File: config.mk
export PLATFORM = asap7
export DESIGN_NAME = fetch_stage
export DESIGN_NICKNAME = d
export VERILOG_FILES = /design/src/rtl/riscv_pkg.sv /design/src/rtl/if_id_reg.sv /design/src/rtl/fetch_stage.sv
export SDC_FILE = /design/constraint.sdc
export NUM_CORES = 1
export LEC_CHECK = 0
export ABC_AREA = 1
export BUFFER_PORTS_ARGS = -buffer_cell BUFx2_ASAP7_75t_R
export CELL_PAD_IN_SITES_DETAIL_PLACEMENT = 0
export CELL_PAD_IN_SITES_GLOBAL_PLACEMENT = 1
export CORE_UTILIZATION = 42
export CORNER = BC
export CTS_BUF_LIST = BUFx8_ASAP7_75t_R
export CTS_CLUSTER_SIZE = 20
export DETAILED_ROUTE_END_ITERATION = 8
export PLACE_DENSITY = 0.87
export SETUP_SLACK_MARGIN = 40.0
export SLEW_MARGIN = 20
export SYNTH_ARGS = -nofsm -noshare
export SYNTH_HDL_FRONTEND = slang
export SYNTH_SLANG_ARGS = --single-unit
File: constraint.sdc
# times in ps, capacitances in fF
create_clock -name clk -period 230 [get_ports clk]
set_input_delay 11.5 -clock clk [delete_from_list [all_inputs] [get_ports clk]]
set_output_delay 11.5 -clock clk [all_outputs]
set_load 2 [all_outputs]
File: src/rtl/riscv_pkg.sv
// Shared definitions for the RISC-V pipeline: datapath width, PC-select
// encodings, the bubble instruction and the fetch-wait FSM states.
package riscv_pkg;

    localparam int XLEN = 32;

    // Next-PC select driven by the branch controller in EX
    localparam logic [1:0] PCSRC_PLUS4  = 2'b00;
    localparam logic [1:0] PCSRC_TARGET = 2'b01;
    localparam logic [1:0] PCSRC_JALR   = 2'b10;

    // addi x0, x0, 0
    localparam logic [XLEN-1:0] NOP_INSTR = 32'h0000_0013;

    // IMEM wait tracking
    typedef enum logic {
        FETCH = 1'b0,
        WAIT  = 1'b1
    } fetch_state_t;

    // JALR clears bit 0 of the computed target; branch/JAL targets are not touched
    function automatic logic [XLEN-1:0] jalr_target(input logic [XLEN-1:0] alu_result);
        return {alu_result[XLEN-1:1], 1'b0};
    endfunction

endpackage

File: src/rtl/if_id_reg.sv
// IF/ID pipeline register: flush beats stall beats load. A load with no
// instruction available from IMEM inserts a bubble, same as a flush.
module if_id_reg
    import riscv_pkg::*;
#(
    parameter logic [XLEN-1:0] BUBBLE = riscv_pkg::NOP_INSTR
) (
    input  logic            clk,
    input  logic            rst,
    input  logic            flush,
    input  logic            stall,
    input  logic            ready,
    input  logic [XLEN-1:0] instr,
    input  logic [XLEN-1:0] pc,
    input  logic [XLEN-1:0] pc_plus4,
    output logic [XLEN-1:0] instrD,
    output logic [XLEN-1:0] PCD,
    output logic [XLEN-1:0] PCPlus4D,
    output logic            validD
);

    // Register update with flush > stall > load priority
    always_ff @(posedge clk) begin
        // NOTE: sequential state uses non-blocking assignments so every flop samples pre-edge values.
        if (rst || flush || (!stall && !ready)) begin
            instrD   <= BUBBLE;
            PCD      <= '0;
            PCPlus4D <= '0;
            validD   <= 1'b0;
        end else if (!stall) begin
            instrD   <= instr;
            PCD      <= pc;
            PCPlus4D <= pc_plus4;
            validD   <= 1'b1;
        end
    end

endmodule

File: src/rtl/fetch_stage.sv
// IF stage: PC register, next-PC select, IMEM wait FSM and the IF/ID
// register. A taken redirect from EX overrides every stall and flushes
// the wrong-path instruction sitting in IF/ID.
module fetch_stage
    import riscv_pkg::*;
#(
    parameter logic [XLEN-1:0] RESET_PC  = 32'h0000_0000,
    parameter logic [XLEN-1:0] NOP_INSTR = riscv_pkg::NOP_INSTR
) (
    input  logic            clk,
    input  logic            rst,
    input  logic            stallF,
    input  logic            stallD,
    input  logic [1:0]      PCSrcE,
    input  logic [XLEN-1:0] PCTargetE,
    input  logic [XLEN-1:0] ALUResultE,
    output logic [XLEN-1:0] imem_addr,
    output logic            imem_req,
    input  logic [XLEN-1:0] imem_rdata,
    input  logic            imem_ready,
    output logic [XLEN-1:0] instrD,
    output logic [XLEN-1:0] PCD,
    output logic [XLEN-1:0] PCPlus4D,
    output logic            validD,
    output logic            flushE
);

    logic [XLEN-1:0] pcf;
    logic [XLEN-1:0] pc_plus4f;
    logic [XLEN-1:0] redirect_pc;
    logic [XLEN-1:0] pc_next;
    logic            redirect;
    fetch_state_t    state;
    fetch_state_t    state_next;

    assign pc_plus4f = pcf + 32'd4;
    assign imem_addr = pcf;

    // Redirect decode and target select; reserved encoding 11 behaves as PC+4
    always_comb begin
        // NOTE: every combinational output gets a default first so no latch is inferred.
        redirect    = 1'b0;
        redirect_pc = pc_plus4f;
        case (PCSrcE)
            PCSRC_TARGET: begin
                redirect    = 1'b1;
                redirect_pc = PCTargetE;
            end
            PCSRC_JALR: begin
                redirect    = 1'b1;
                redirect_pc = jalr_target(ALUResultE);
            end
            default: ;
        endcase
    end

    assign flushE = redirect;

    // Next PC with redirect > stallF > IMEM wait > advance priority
    always_comb begin
        pc_next = pcf;
        if (redirect)
            pc_next = redirect_pc;
        else if (!stallF && imem_ready)
            pc_next = pc_plus4f;
    end

    // PC register
    always_ff @(posedge clk) begin
        if (rst)
            pcf <= RESET_PC;
        else
            pcf <= pc_next;
    end

    // FSM state register; reset also discards any outstanding IMEM wait
    always_ff @(posedge clk) begin
        if (rst)
            state <= FETCH;
        else
            state <= state_next;
    end

    // FSM next state: a redirect aborts a wait and restarts at the target
    always_comb begin
        state_next = state;
        case (state)
            FETCH: if (!imem_ready && !redirect) state_next = WAIT;
            WAIT:  if (imem_ready || redirect)   state_next = FETCH;
            default: state_next = FETCH;
        endcase
    end

    // FSM outputs: the request stays up in both states, address held by PCF
    always_comb begin
        imem_req = 1'b0;
        case (state)
            FETCH, WAIT: imem_req = !rst;
            default:     imem_req = 1'b0;
        endcase
    end

    if_id_reg #(
        .BUBBLE (NOP_INSTR)
    ) u_if_id_reg (
        .clk      (clk),
        .rst      (rst),
        .flush    (redirect),
        .stall    (stallD),
        .ready    (imem_ready),
        .instr    (imem_rdata),
        .pc       (pcf),
        .pc_plus4 (pc_plus4f),
        .instrD   (instrD),
        .PCD      (PCD),
        .PCPlus4D (PCPlus4D),
        .validD   (validD)
    );

endmodule
==> results of run 1 <==
==> state kept, by name, indices dropped and copies added, names as in the netlist <==
signal,cells
u_if_id_reg.PCD,30
imem_addr,32
u_if_id_reg.PCPlus4D,32
u_if_id_reg.validD,1
u_if_id_reg.instrD,32
==> layout by cell type (no fill, tap or decap), types with 4 or more instances in the layout <==
cell type	Yosys	final
AND2x2	6	6
AND3x1	62	62
AO21x1	104	104
AO22x1	32	32
AOI21x1	41	41
BUFx2	49	352
BUFx3	8	28
BUFx8	2	18
DFFHQNx1	127	109
DFFHQNx2	0	18
INVx1	140	139
INVx2	5	6
INVx5	1	4
NAND2x1	71	71
NAND2x2	11	11
NAND3x1	16	16
NOR2x1	128	128
NOR2x2	9	9
OA21x2	38	38
OAI21x1	9	9
XOR2x2	12	12
==> timing repair <==
item | 4_1_cts | 5_1_grt
gates resized for setup | 8 | 10
hold endpoints to repair | 64 | 0
setup buffers | 2 | 13
hold buffers | 120 | 0
setup endpoints to repair | 30 | 36
pin swaps | 1 | 4
==> worst max-delay path: cells and delay by family, from the launching register on <==
kind / cells / cell delay [ps]
compound gates: 2 / 24
simple gates: 5 / 91
flops: 1 / 57
==> layout make-up <==
class / count / area [um2]
fill: 1329 / 111
timing repair buffer: 383 / 28.5
tap: 116 / 3.38
inverter: 148 / 6.69
clock buffer: 18 / 3.15
sequential: 127 / 37.3
clock inverter: 14 / 2.38
multi-input combinational: 554 / 56.3
==> final timing paths <==
| kind | to | slack (ps) |
|---|---|---|
| max reg2reg | u_if_id_reg.PCPlus4D[31] | 44 |
| max | u_if_id_reg.PCPlus4D[31] | 44 |
| min | u_if_id_reg.instrD[0] | 2 |
| min reg2reg | u_if_id_reg.PCPlus4D[23] | 46 |
==> layer usage <==
metal  track usage  wire, um  up-vias
M6               0         0        0
M1               -         -     3500
M3           0.173      1120      471
M4          0.0429       287      124
M2           0.227      1060     4438
M5          0.0258        98        0
M7               0         0        -
==> per-stage QoR <==
step,hold slack [ps],util
finish,2.36,0.554
detailed placement,35.7,0.490
global placement,35.3,0.490
floorplan,20.8,-
global route,0.911,0.554
CTS,0.607,0.549
==> cell families (layout without fill, tap and decap cells) <==
logic type	Yosys count	in the layout	synth area share
compound gates	231	231	0.229
simple gates	308	308	0.275
buf+inv	224	563	0.127
flops	127	127	0.346
xor+xnor	15	15	0.0229
==> power by group through the flow <==
stage | logic, mW | clock network (mW) | registers, mW
after floorplan | 0.376 | 0 | 0.945
after global placement | 0.435 | 0 | 0.972
after detailed placement | 0.437 | 0 | 0.973
after CTS | 0.485 | 0.826 | 0.948
after global routing | 0.521 | 0.852 | 0.949
final | 0.497 | 0.823 | 0.947
==> impl_metrics.ini, run 1 <==
[critical_path]
worstSetupEndpointType = flop
crit_chain = NOR2x1, NAND2x1, NOR2x2, AND2x2, AOI21x1, NOR2x1, AOI21x1
crit_slowest_cell = DFFHQNx1
critical_path.startpoint_type = flop
critical_path_peak_fanout = 6
critical_path.reg2reg.startpoint = imem_addr[21]
worst-setup-path-type = reg -> reg
r2r_worst_path_depth = 7
crit_path_max_incr_delay_ps = 57
timing.critical_path.from = imem_addr[21]
timing.critical_path.arrival_ps = 221
worstPathRequired_ps = 266

[synthesis]
yosys_top_cell_area_share = 0.346
synth_commonest_cells = INVx1, NOR2x1, DFFHQNx1
synth_cell_types = 32
synth_ff_type = DFFHQNx1
synth_async_sr_flop_share = 0
syn-cell-area_um2 = 107
fraction_of_the_yosys_area_taken_by_sequential_cells = 0.346
ys_ff_latch = 127
synth_nets = 1008
synthesis.instances = 905
synth.most_common_cell = INVx1
syn-mean-instance-area_um2 = 0.118
synth.yosys.warnings = 1
post_synth_main_area_contributors = DFFHQNx1, NOR2x1, AO21x1
post_synth_top_area_cell = DFFHQNx1

[sta]
final_max_tran_viols = 0
hold_viol_final = 0
fmaxAchievable_mhz = 5390
finish_stage_setup_viols = 0
skew_ps = 3.69
min_period_ps = 186
final.setup.worst_slack_ps = 44.4
worstMarginPinSlew_ps = 144
timing.setup.tns_ps = 0
remaining_max_slew_budget_at_the_tightest_pin = 0.549
period_share = 0.807
rsz0062_at_grt = yes

[clock_network]
clock_sinks = 127
cts.htree.levels = 4
path_clk_slew_ps = 13
tritoncts = done
clock_tree.buffer_depth = 2
worstSkewPairLatency_ps = 48
cts_inserted_buffers = 17
clockRootBuffer = BUFx8

[placement]
dp.final_hpwl_um = 1860
post-place-cells = 1193
io_buffer_count = 232
finalWeightedCongestion = 0.571
dpl_cell_area_um2 = 122
place_worst_setup_slack_ps = 28.6

[power_and_ir_drop]
sequentialPowerShare = 0.418
comb_power_share = 0.219
power.share.switching = 0.321
peakVddDrop_mv = 5.73
power_mw = 2.27
netSwitchingPower_mw = 0.728
power.leakage_nw = 82.4
clockPowerShare = 0.363
cell_internal_pwr_mw = 1.54
power-per-cell-area_mw_per_mm2 = 16500

[grt]
grt_pass1_vias = 8061
pin_count_of_the_biggest_net_entering_global_routing = 62
overflow = 0
grt_pass1_wl_um = 3970
grt_use_total = 0.0950

[layout]
n_antenna_cell = 0
final_stage_net_count = 1334
final_cells = 1360
stdcell_area_um2 = 138
syn_to_final_growth_pct = 28.8
layout-drive-gt1-share = 0.423

[hold_path]
worst_hold_path_depth = 5
timing.hold.worst.start = imem_rdata[0]
worst_hold_path_type = in -> reg

[detailed_routing]
initialDrtViolationCount = 140
route.detailed.wl_per_inst_um = 1.89
antenna_violating_nets_post_route = 0
via_count = 8533
routed_wirelength_um = 2570
drt_first_pass_iters = 4
detail_route.drc_violations = 0
detail_route.vias_per_cell = 6.27

[die]
die-area_um2 = 322
starting_utilization_of_the_core_area = 0.430
die-height_um = 18.0
fp-row-count = 58
placeableCoreArea_um2 = 249
ioPinCount = 234
die_w_um = 18.0

[status]
outcome = completed

[flow_run]
cap_viol_max_count = 0
Note: power is estimated with default switching activity, not from simulation.
==> run 2: changes to the inputs <==
--- a/config.mk
+++ b/config.mk
@@ -5,11 +5,11 @@
 export SDC_FILE = /design/constraint.sdc
 export NUM_CORES = 1
 export LEC_CHECK = 0
-export ABC_AREA = 1
+export ABC_AREA = 0
 export BUFFER_PORTS_ARGS = -buffer_cell BUFx2_ASAP7_75t_R
 export CELL_PAD_IN_SITES_DETAIL_PLACEMENT = 0
 export CELL_PAD_IN_SITES_GLOBAL_PLACEMENT = 1
-export CORE_UTILIZATION = 42
+export CORE_UTILIZATION = 41
 export CORNER = BC
 export CTS_BUF_LIST = BUFx8_ASAP7_75t_R
 export CTS_CLUSTER_SIZE = 20
==> constraint.sdc (replaced) <==
# times in ps, capacitances in fF
create_clock -name clk -period 190 [get_ports clk]
set_input_delay 9.5 -clock clk [delete_from_list [all_inputs] [get_ports clk]]
set_output_delay 9.5 -clock clk [all_outputs]
set_load 2 [all_outputs]
==> run 2 against run 1 <==
The run now ends with setup timing unresolved. Die area shrank 8.1%. Clock skew fell by 0.34 ps. Power rose by 22%. Utilization up 3.3 points. Sequential share of layout area increased by 0.43 points. Critical path type unchanged. Clock power grew 16%. Critical path depth rose by 1. Highest routed layer unchanged. Wire length grew 1.6%. Global-route usage up 0.92 points. Flip-flop and latch count stayed put.
==> impl_metrics.ini, run 2 <==
[detailed_routing]
antenna_violating_nets_post_route = 0
route.detailed.wl_per_inst_um = 2.05
via_count = 8419
routed_wirelength_um = 2620
initialDrtViolationCount = 161
detail_route.drc_violations = 0
drt_first_pass_iters = 4
detail_route.vias_per_cell = 6.61

[sta]
final.setup.worst_slack_ps = -11.7
min_period_ps = 202
worst_hold_slack_ps = 1.93
finish_stage_setup_viols = 41
skew_ps = 3.36
fmaxAchievable_mhz = 4960
timing.setup.tns_ps = -239
final_max_tran_viols = 0
worstMarginPinSlew_ps = 67.0
hold_viol_final = 0
remaining_max_slew_budget_at_the_tightest_pin = 0.791
rsz0062_at_grt = yes
period_share = 1.06

[critical_path]
worst-setup-path-type = reg -> reg
worstPathRequired_ps = 229
critical_path_peak_fanout = 6
worstSetupEndpointType = flop
critical_path.startpoint_type = flop
timing.critical_path.arrival_ps = 241

[synthesis]
post_synth_top_area_cell = DFFHQNx1
fraction_of_the_yosys_area_taken_by_sequential_cells = 0.390
synthesis.instances = 757
synth_ff_type = DFFHQNx1
synth.most_common_cell = INVx1
syn-mean-instance-area_um2 = 0.125
synth_nets = 860
yosys_top_cell_area_share = 0.390
synth.yosys.warnings = 1
post_synth_main_area_contributors = DFFHQNx1, OA211x2, INVx1
ys_ff_latch = 127
synth_cell_types = 39
synth_async_sr_flop_share = 0
synth_commonest_cells = INVx1, DFFHQNx1, OA211x2
syn-cell-area_um2 = 94.9

[placement]
finalWeightedCongestion = 0.558
dp.final_hpwl_um = 1910
dpl_cell_area_um2 = 118
place_worst_setup_slack_ps = -19.9
post-place-cells = 1116
io_buffer_count = 232

[die]
starting_utilization_of_the_core_area = 0.414
ioPinCount = 234
placeableCoreArea_um2 = 229
die_w_um = 17.2
die-height_um = 17.2
die-area_um2 = 296
fp-row-count = 56

[layout]
final_stage_net_count = 1251
final_cells = 1273
fill_cells = 1172
stdcell_area_um2 = 135
final_core_utilization = 0.587
layout-drive-gt1-share = 0.595
n_antenna_cell = 0
layout.cells.most_common_list = BUFx2, DFFHQNx1, INVx1
syn_to_final_growth_pct = 42.0
most_common_cell_after_layout_fill_and_taps_aside = BUFx2

[clock_network]
cts_inserted_buffers = 17
clock_tree.buffer_depth = 2
cts.htree.levels = 4
tritoncts = done
clock_sinks = 127
worstSkewPairLatency_ps = 48
clockRootBuffer = BUFx8
path_clk_slew_ps = 13

[grt]
grtUsagem4 = 0.0409
overflow = 0
grt_pass1_wl_um = 3980
routing_usage_on_m3 = 0.189
grt_use_total = 0.104
grt_pass1_vias = 7737
pin_count_of_the_biggest_net_entering_global_routing = 39
gr-usage-m2 = 0.250
busiest_layer = M2

[hold_path]
worst_hold_path_type = in -> reg

[status]
failed_checks = setup timing
outcome = complete, but fails checks

[flow_run]
cap_viol_max_count = 0

[power_and_ir_drop]
power-per-cell-area_mw_per_mm2 = 20500
peakVddDrop_mv = 7.34
power.leakage_nw = 93.7
power_mw = 2.76
## run 2: changes by cell type after synthesis, sizes merged, moves of 18 or more
cell   delta
AND2     +18
AND3     -43
AO21     -81
AO22     -25
AOI21    -31
NAND2    -33
NOR2    -116
OA211    +76
OR2      +35
OR3      +27
## run 2: worst max-delay path, stage by stage, from the launching register on
cell and delay, ps:
DFFHQNx2 44, BUFx6f 16, OR4x1 31, OR2x6 25, BUFx6f 16, BUFx6f 13
OR3x1 22, AOI21x1 9, OA21x2 16
## run 2: what timing repair did
item,in CTS,in global routing
endpoints found under the setup margin,59,70
pin swaps,19,25
hold endpoints to repair,57,0
resized for setup,23,63
hold buffers,91,0
setup buffers,8,26
## run 2: cell families after synthesis
| kind of cell | after synthesis | share of synthesized area |
|---|---|---|
| xor+xnor | 12 | 0.0203 |
| flops | 127 | 0.390 |
| compound gates | 206 | 0.265 |
| buf+inv | 205 | 0.122 |
| simple gates | 207 | 0.202 |
## run 2: cell type report
type | instances | area (um2) | share of cell area
Clock buffer | 20 | 3.50 | 0.0260
Clock inverter | 12 | 1.22 | 0.00909
Inverter | 138 | 6.42 | 0.0476
Multi-Input combinational cell | 425 | 47.3 | 0.351
Sequential cell | 127 | 37.1 | 0.275
Tap cell | 112 | 3.27 | 0.0242
Timing Repair Buffer | 439 | 36.0 | 0.267
## run 2: per-layer routing
layer | up-vias | share of wire | wire, um
M7 | - | 0 | 0
M6 | 0 | 0 | 0
M5 | 0 | 0.044 | 115
M4 | 145 | 0.10 | 269
M3 | 552 | 0.45 | 1170
M2 | 4394 | 0.40 | 1060
M1 | 3328 | - | -
## run 2: path summary, 6_finish.rpt
kind,slack [ps],from,endpoint,depth (start not counted)
hold / removal,2,PCTargetE[14],imem_addr[14],4
setup / recovery,-12,imem_addr[3],imem_addr[10],8
hold reg to reg,45,u_if_id_reg.instrD[1],u_if_id_reg.instrD[1],2
setup reg to reg,-12,imem_addr[3],imem_addr[10],8
## run 2: where the power goes
part           leakage, nW  switching, mW  internal (mW)  total (mW)
combinational         69.2          0.328          0.369       0.696
clock                 3.79          0.445          0.509       0.953
sequential            20.7         0.0280           1.09        1.12
==> run 3: changes to the inputs <==
--- a/config.mk
+++ b/config.mk
@@ -9,12 +9,11 @@
 export BUFFER_PORTS_ARGS = -buffer_cell BUFx2_ASAP7_75t_R
 export CELL_PAD_IN_SITES_DETAIL_PLACEMENT = 0
 export CELL_PAD_IN_SITES_GLOBAL_PLACEMENT = 1
-export CORE_UTILIZATION = 41
+export CORE_UTILIZATION = 40
 export CORNER = BC
-export CTS_BUF_LIST = BUFx8_ASAP7_75t_R
 export CTS_CLUSTER_SIZE = 20
 export DETAILED_ROUTE_END_ITERATION = 8
-export PLACE_DENSITY = 0.87
+export PLACE_DENSITY = 0.85
 export SETUP_SLACK_MARGIN = 40.0
 export SLEW_MARGIN = 20
 export SYNTH_ARGS = -nofsm -noshare
==> run 3 against run 2 <==
The run still ends with setup timing unresolved. Wire length increased by 16%. Via count up 13%. Cell area grew 11%. Clock power up 45%. Critical path depth decreased by 1. Global-route usage up 1.1 points. First-iteration DRC count rose by 40%. Flip-flop and latch count is the same. Utilization up 5.8 points. Critical path type unchanged. Largest power group is now the clock network. Fmax shrank 2.3%.
==> impl_metrics.ini, run 3 (same netlist as run 2, synthesis figures left out) <==
[layout]
fill_cells = 1058
stdcell_area_um2 = 150
seq_area_um2 = 37.1
syn_to_final_growth_pct = 57.7
n_antenna_cell = 0
most_common_cell_after_layout_fill_and_taps_aside = BUFx2
layout-drive-gt1-share = 0.648
final_stage_net_count = 1388
multiInputGateArea_um2 = 47.3
layout.cells.most_common_list = BUFx2, DFFHQNx1, INVx1
final_core_utilization = 0.645

[power_and_ir_drop]
power.leakage_nw = 109
power-per-cell-area_mw_per_mm2 = 22300
peakVddDrop_mv = 7.68
power_mw = 3.33

[status]
outcome = complete, but fails checks
failed_checks = setup timing

[critical_path]
critical-path-top-cell-by-count = OR3x1
path_delay_family = simple AND/OR/NAND/NOR gates
timing.critical_path.arrival_ps = 254
critical_path.startpoint_type = flop
crit_slowest_cell = DFFHQNx1
crit_path_max_incr_delay_ps = 40
critical_path_peak_fanout = 8
cp.buffers_inverters = 2
worst-setup-path-type = reg -> reg
worstPathRequired_ps = 238
worstSetupEndpointType = flop
crit_chain = OR5x1, OR3x1, BUFx6f, BUFx12f, OA21x2, OR3x1, AOI21x1

[sta]
finish_stage_setup_viols = 42
fmaxAchievable_mhz = 4840
hold_viol_final = 0
worstMarginPinSlew_ps = 99.5
timing.setup.tns_ps = -329
final_max_tran_viols = 0
remaining_max_slew_budget_at_the_tightest_pin = 0.689
skew_ps = 4.09
final.setup.worst_slack_ps = -16.4
period_share = 1.09
min_period_ps = 206
rsz0062_at_grt = yes

[clock_network]
clock_tree.buffer_depth = 2
clock_sinks = 127
worstSkewPairLatency_ps = 63
cts_inserted_buffers = 17
path_clk_slew_ps = 13
clockRootBuffer = BUFx4
tritoncts = done
cts.htree.levels = 4

[detailed_routing]
via_count = 9487
route.detailed.wl_per_inst_um = 2.15
drt_first_pass_iters = 4
detail_route.vias_per_cell = 6.73
highest-signal-layer = M5
detail_route.drc_violations = 0
detailroute.wirelength.m3_um = 1420
routed_wirelength_um = 3030
initialDrtViolationCount = 226
m4_wirelength_from_detailed_routing_um = 402
antenna_violating_nets_post_route = 0
m2Wirelength_um = 1090

[placement]
dpl_cell_area_um2 = 118
dp.final_hpwl_um = 1960
finalWeightedCongestion = 0.560
place_worst_setup_slack_ps = -14.3
io_buffer_count = 232

[grt]
grt_pass1_wl_um = 4440
pin_count_of_the_biggest_net_entering_global_routing = 42
grt_pass1_vias = 8658
overflow = 0
grt_use_total = 0.115

[flow_run]
cap_viol_max_count = 0

[die]
placeableCoreArea_um2 = 232
die_w_um = 17.4
die-area_um2 = 303
ioPinCount = 234
starting_utilization_of_the_core_area = 0.409
die-height_um = 17.4
fp-row-count = 56

[hold_path]
worst_hold_path_type = in -> reg
==> run 3: layout make-up <==
class | count | area share
tap | 112 | 0.0218
timing repair buffer | 576 | 0.325
inverter | 138 | 0.0461
clock inverter | 6 | 0.00390
multi-input combinational | 425 | 0.316
sequential | 127 | 0.248
clock buffer | 26 | 0.0396
==> run 3: what timing repair did <==
item | CTS | global route
gates resized for setup | 125 | 42
setup buffers | 38 | 29
setup endpoints to repair | 86 | 87
pin swaps | 49 | 28
hold endpoints to repair | 68 | 2
hold buffers | 195 | 2
==> run 3: final timing paths <==
| check | start | endpoint | slack [ps] | cells after the start |
|---|---|---|---|---|
| max | imem_addr[6] | u_if_id_reg.PCPlus4D[14] | -16 | 7 |
| max reg2reg | imem_addr[6] | u_if_id_reg.PCPlus4D[14] | -16 | 7 |
| min reg2reg | u_if_id_reg.instrD[0] | u_if_id_reg.instrD[0] | 45 | 2 |
| min | imem_rdata[4] | u_if_id_reg.instrD[4] | 3 | 7 |
==> run 3: worst reg2reg max path, stage by stage (launching register included) <==
cell	delay (ps)
DFFHQNx1	40
OR5x1	40
OR3x1	26
BUFx6f	18
BUFx12f	16
OA21x2	20
OR3x1	22
AOI21x1	9
==> run 3: per-layer routing <==
layer / up-vias / track usage
M7: - / 0
M6: 0 / 0
M5: 0 / 0.0322
M4: 160 / 0.0463
M3: 789 / 0.224
M2: 4936 / 0.261
M1: 3602 / -
==> run 3: per-stage QoR <==
stage                     hold slack, ps  cells
after floorplan                     18.3    757
after global placement              32.2   1114
after detailed placement            32.4   1114
after CTS                          0.198   1379
after global routing               0.253   1410
final                               2.94   1410
==> run 3: where the power goes <==
group	total (mW)	switching (mW)	internal [mW]
Combinational	0.835	0.373	0.463
Sequential	1.12	0.0275	1.09
Clock	1.38	0.470	0.911
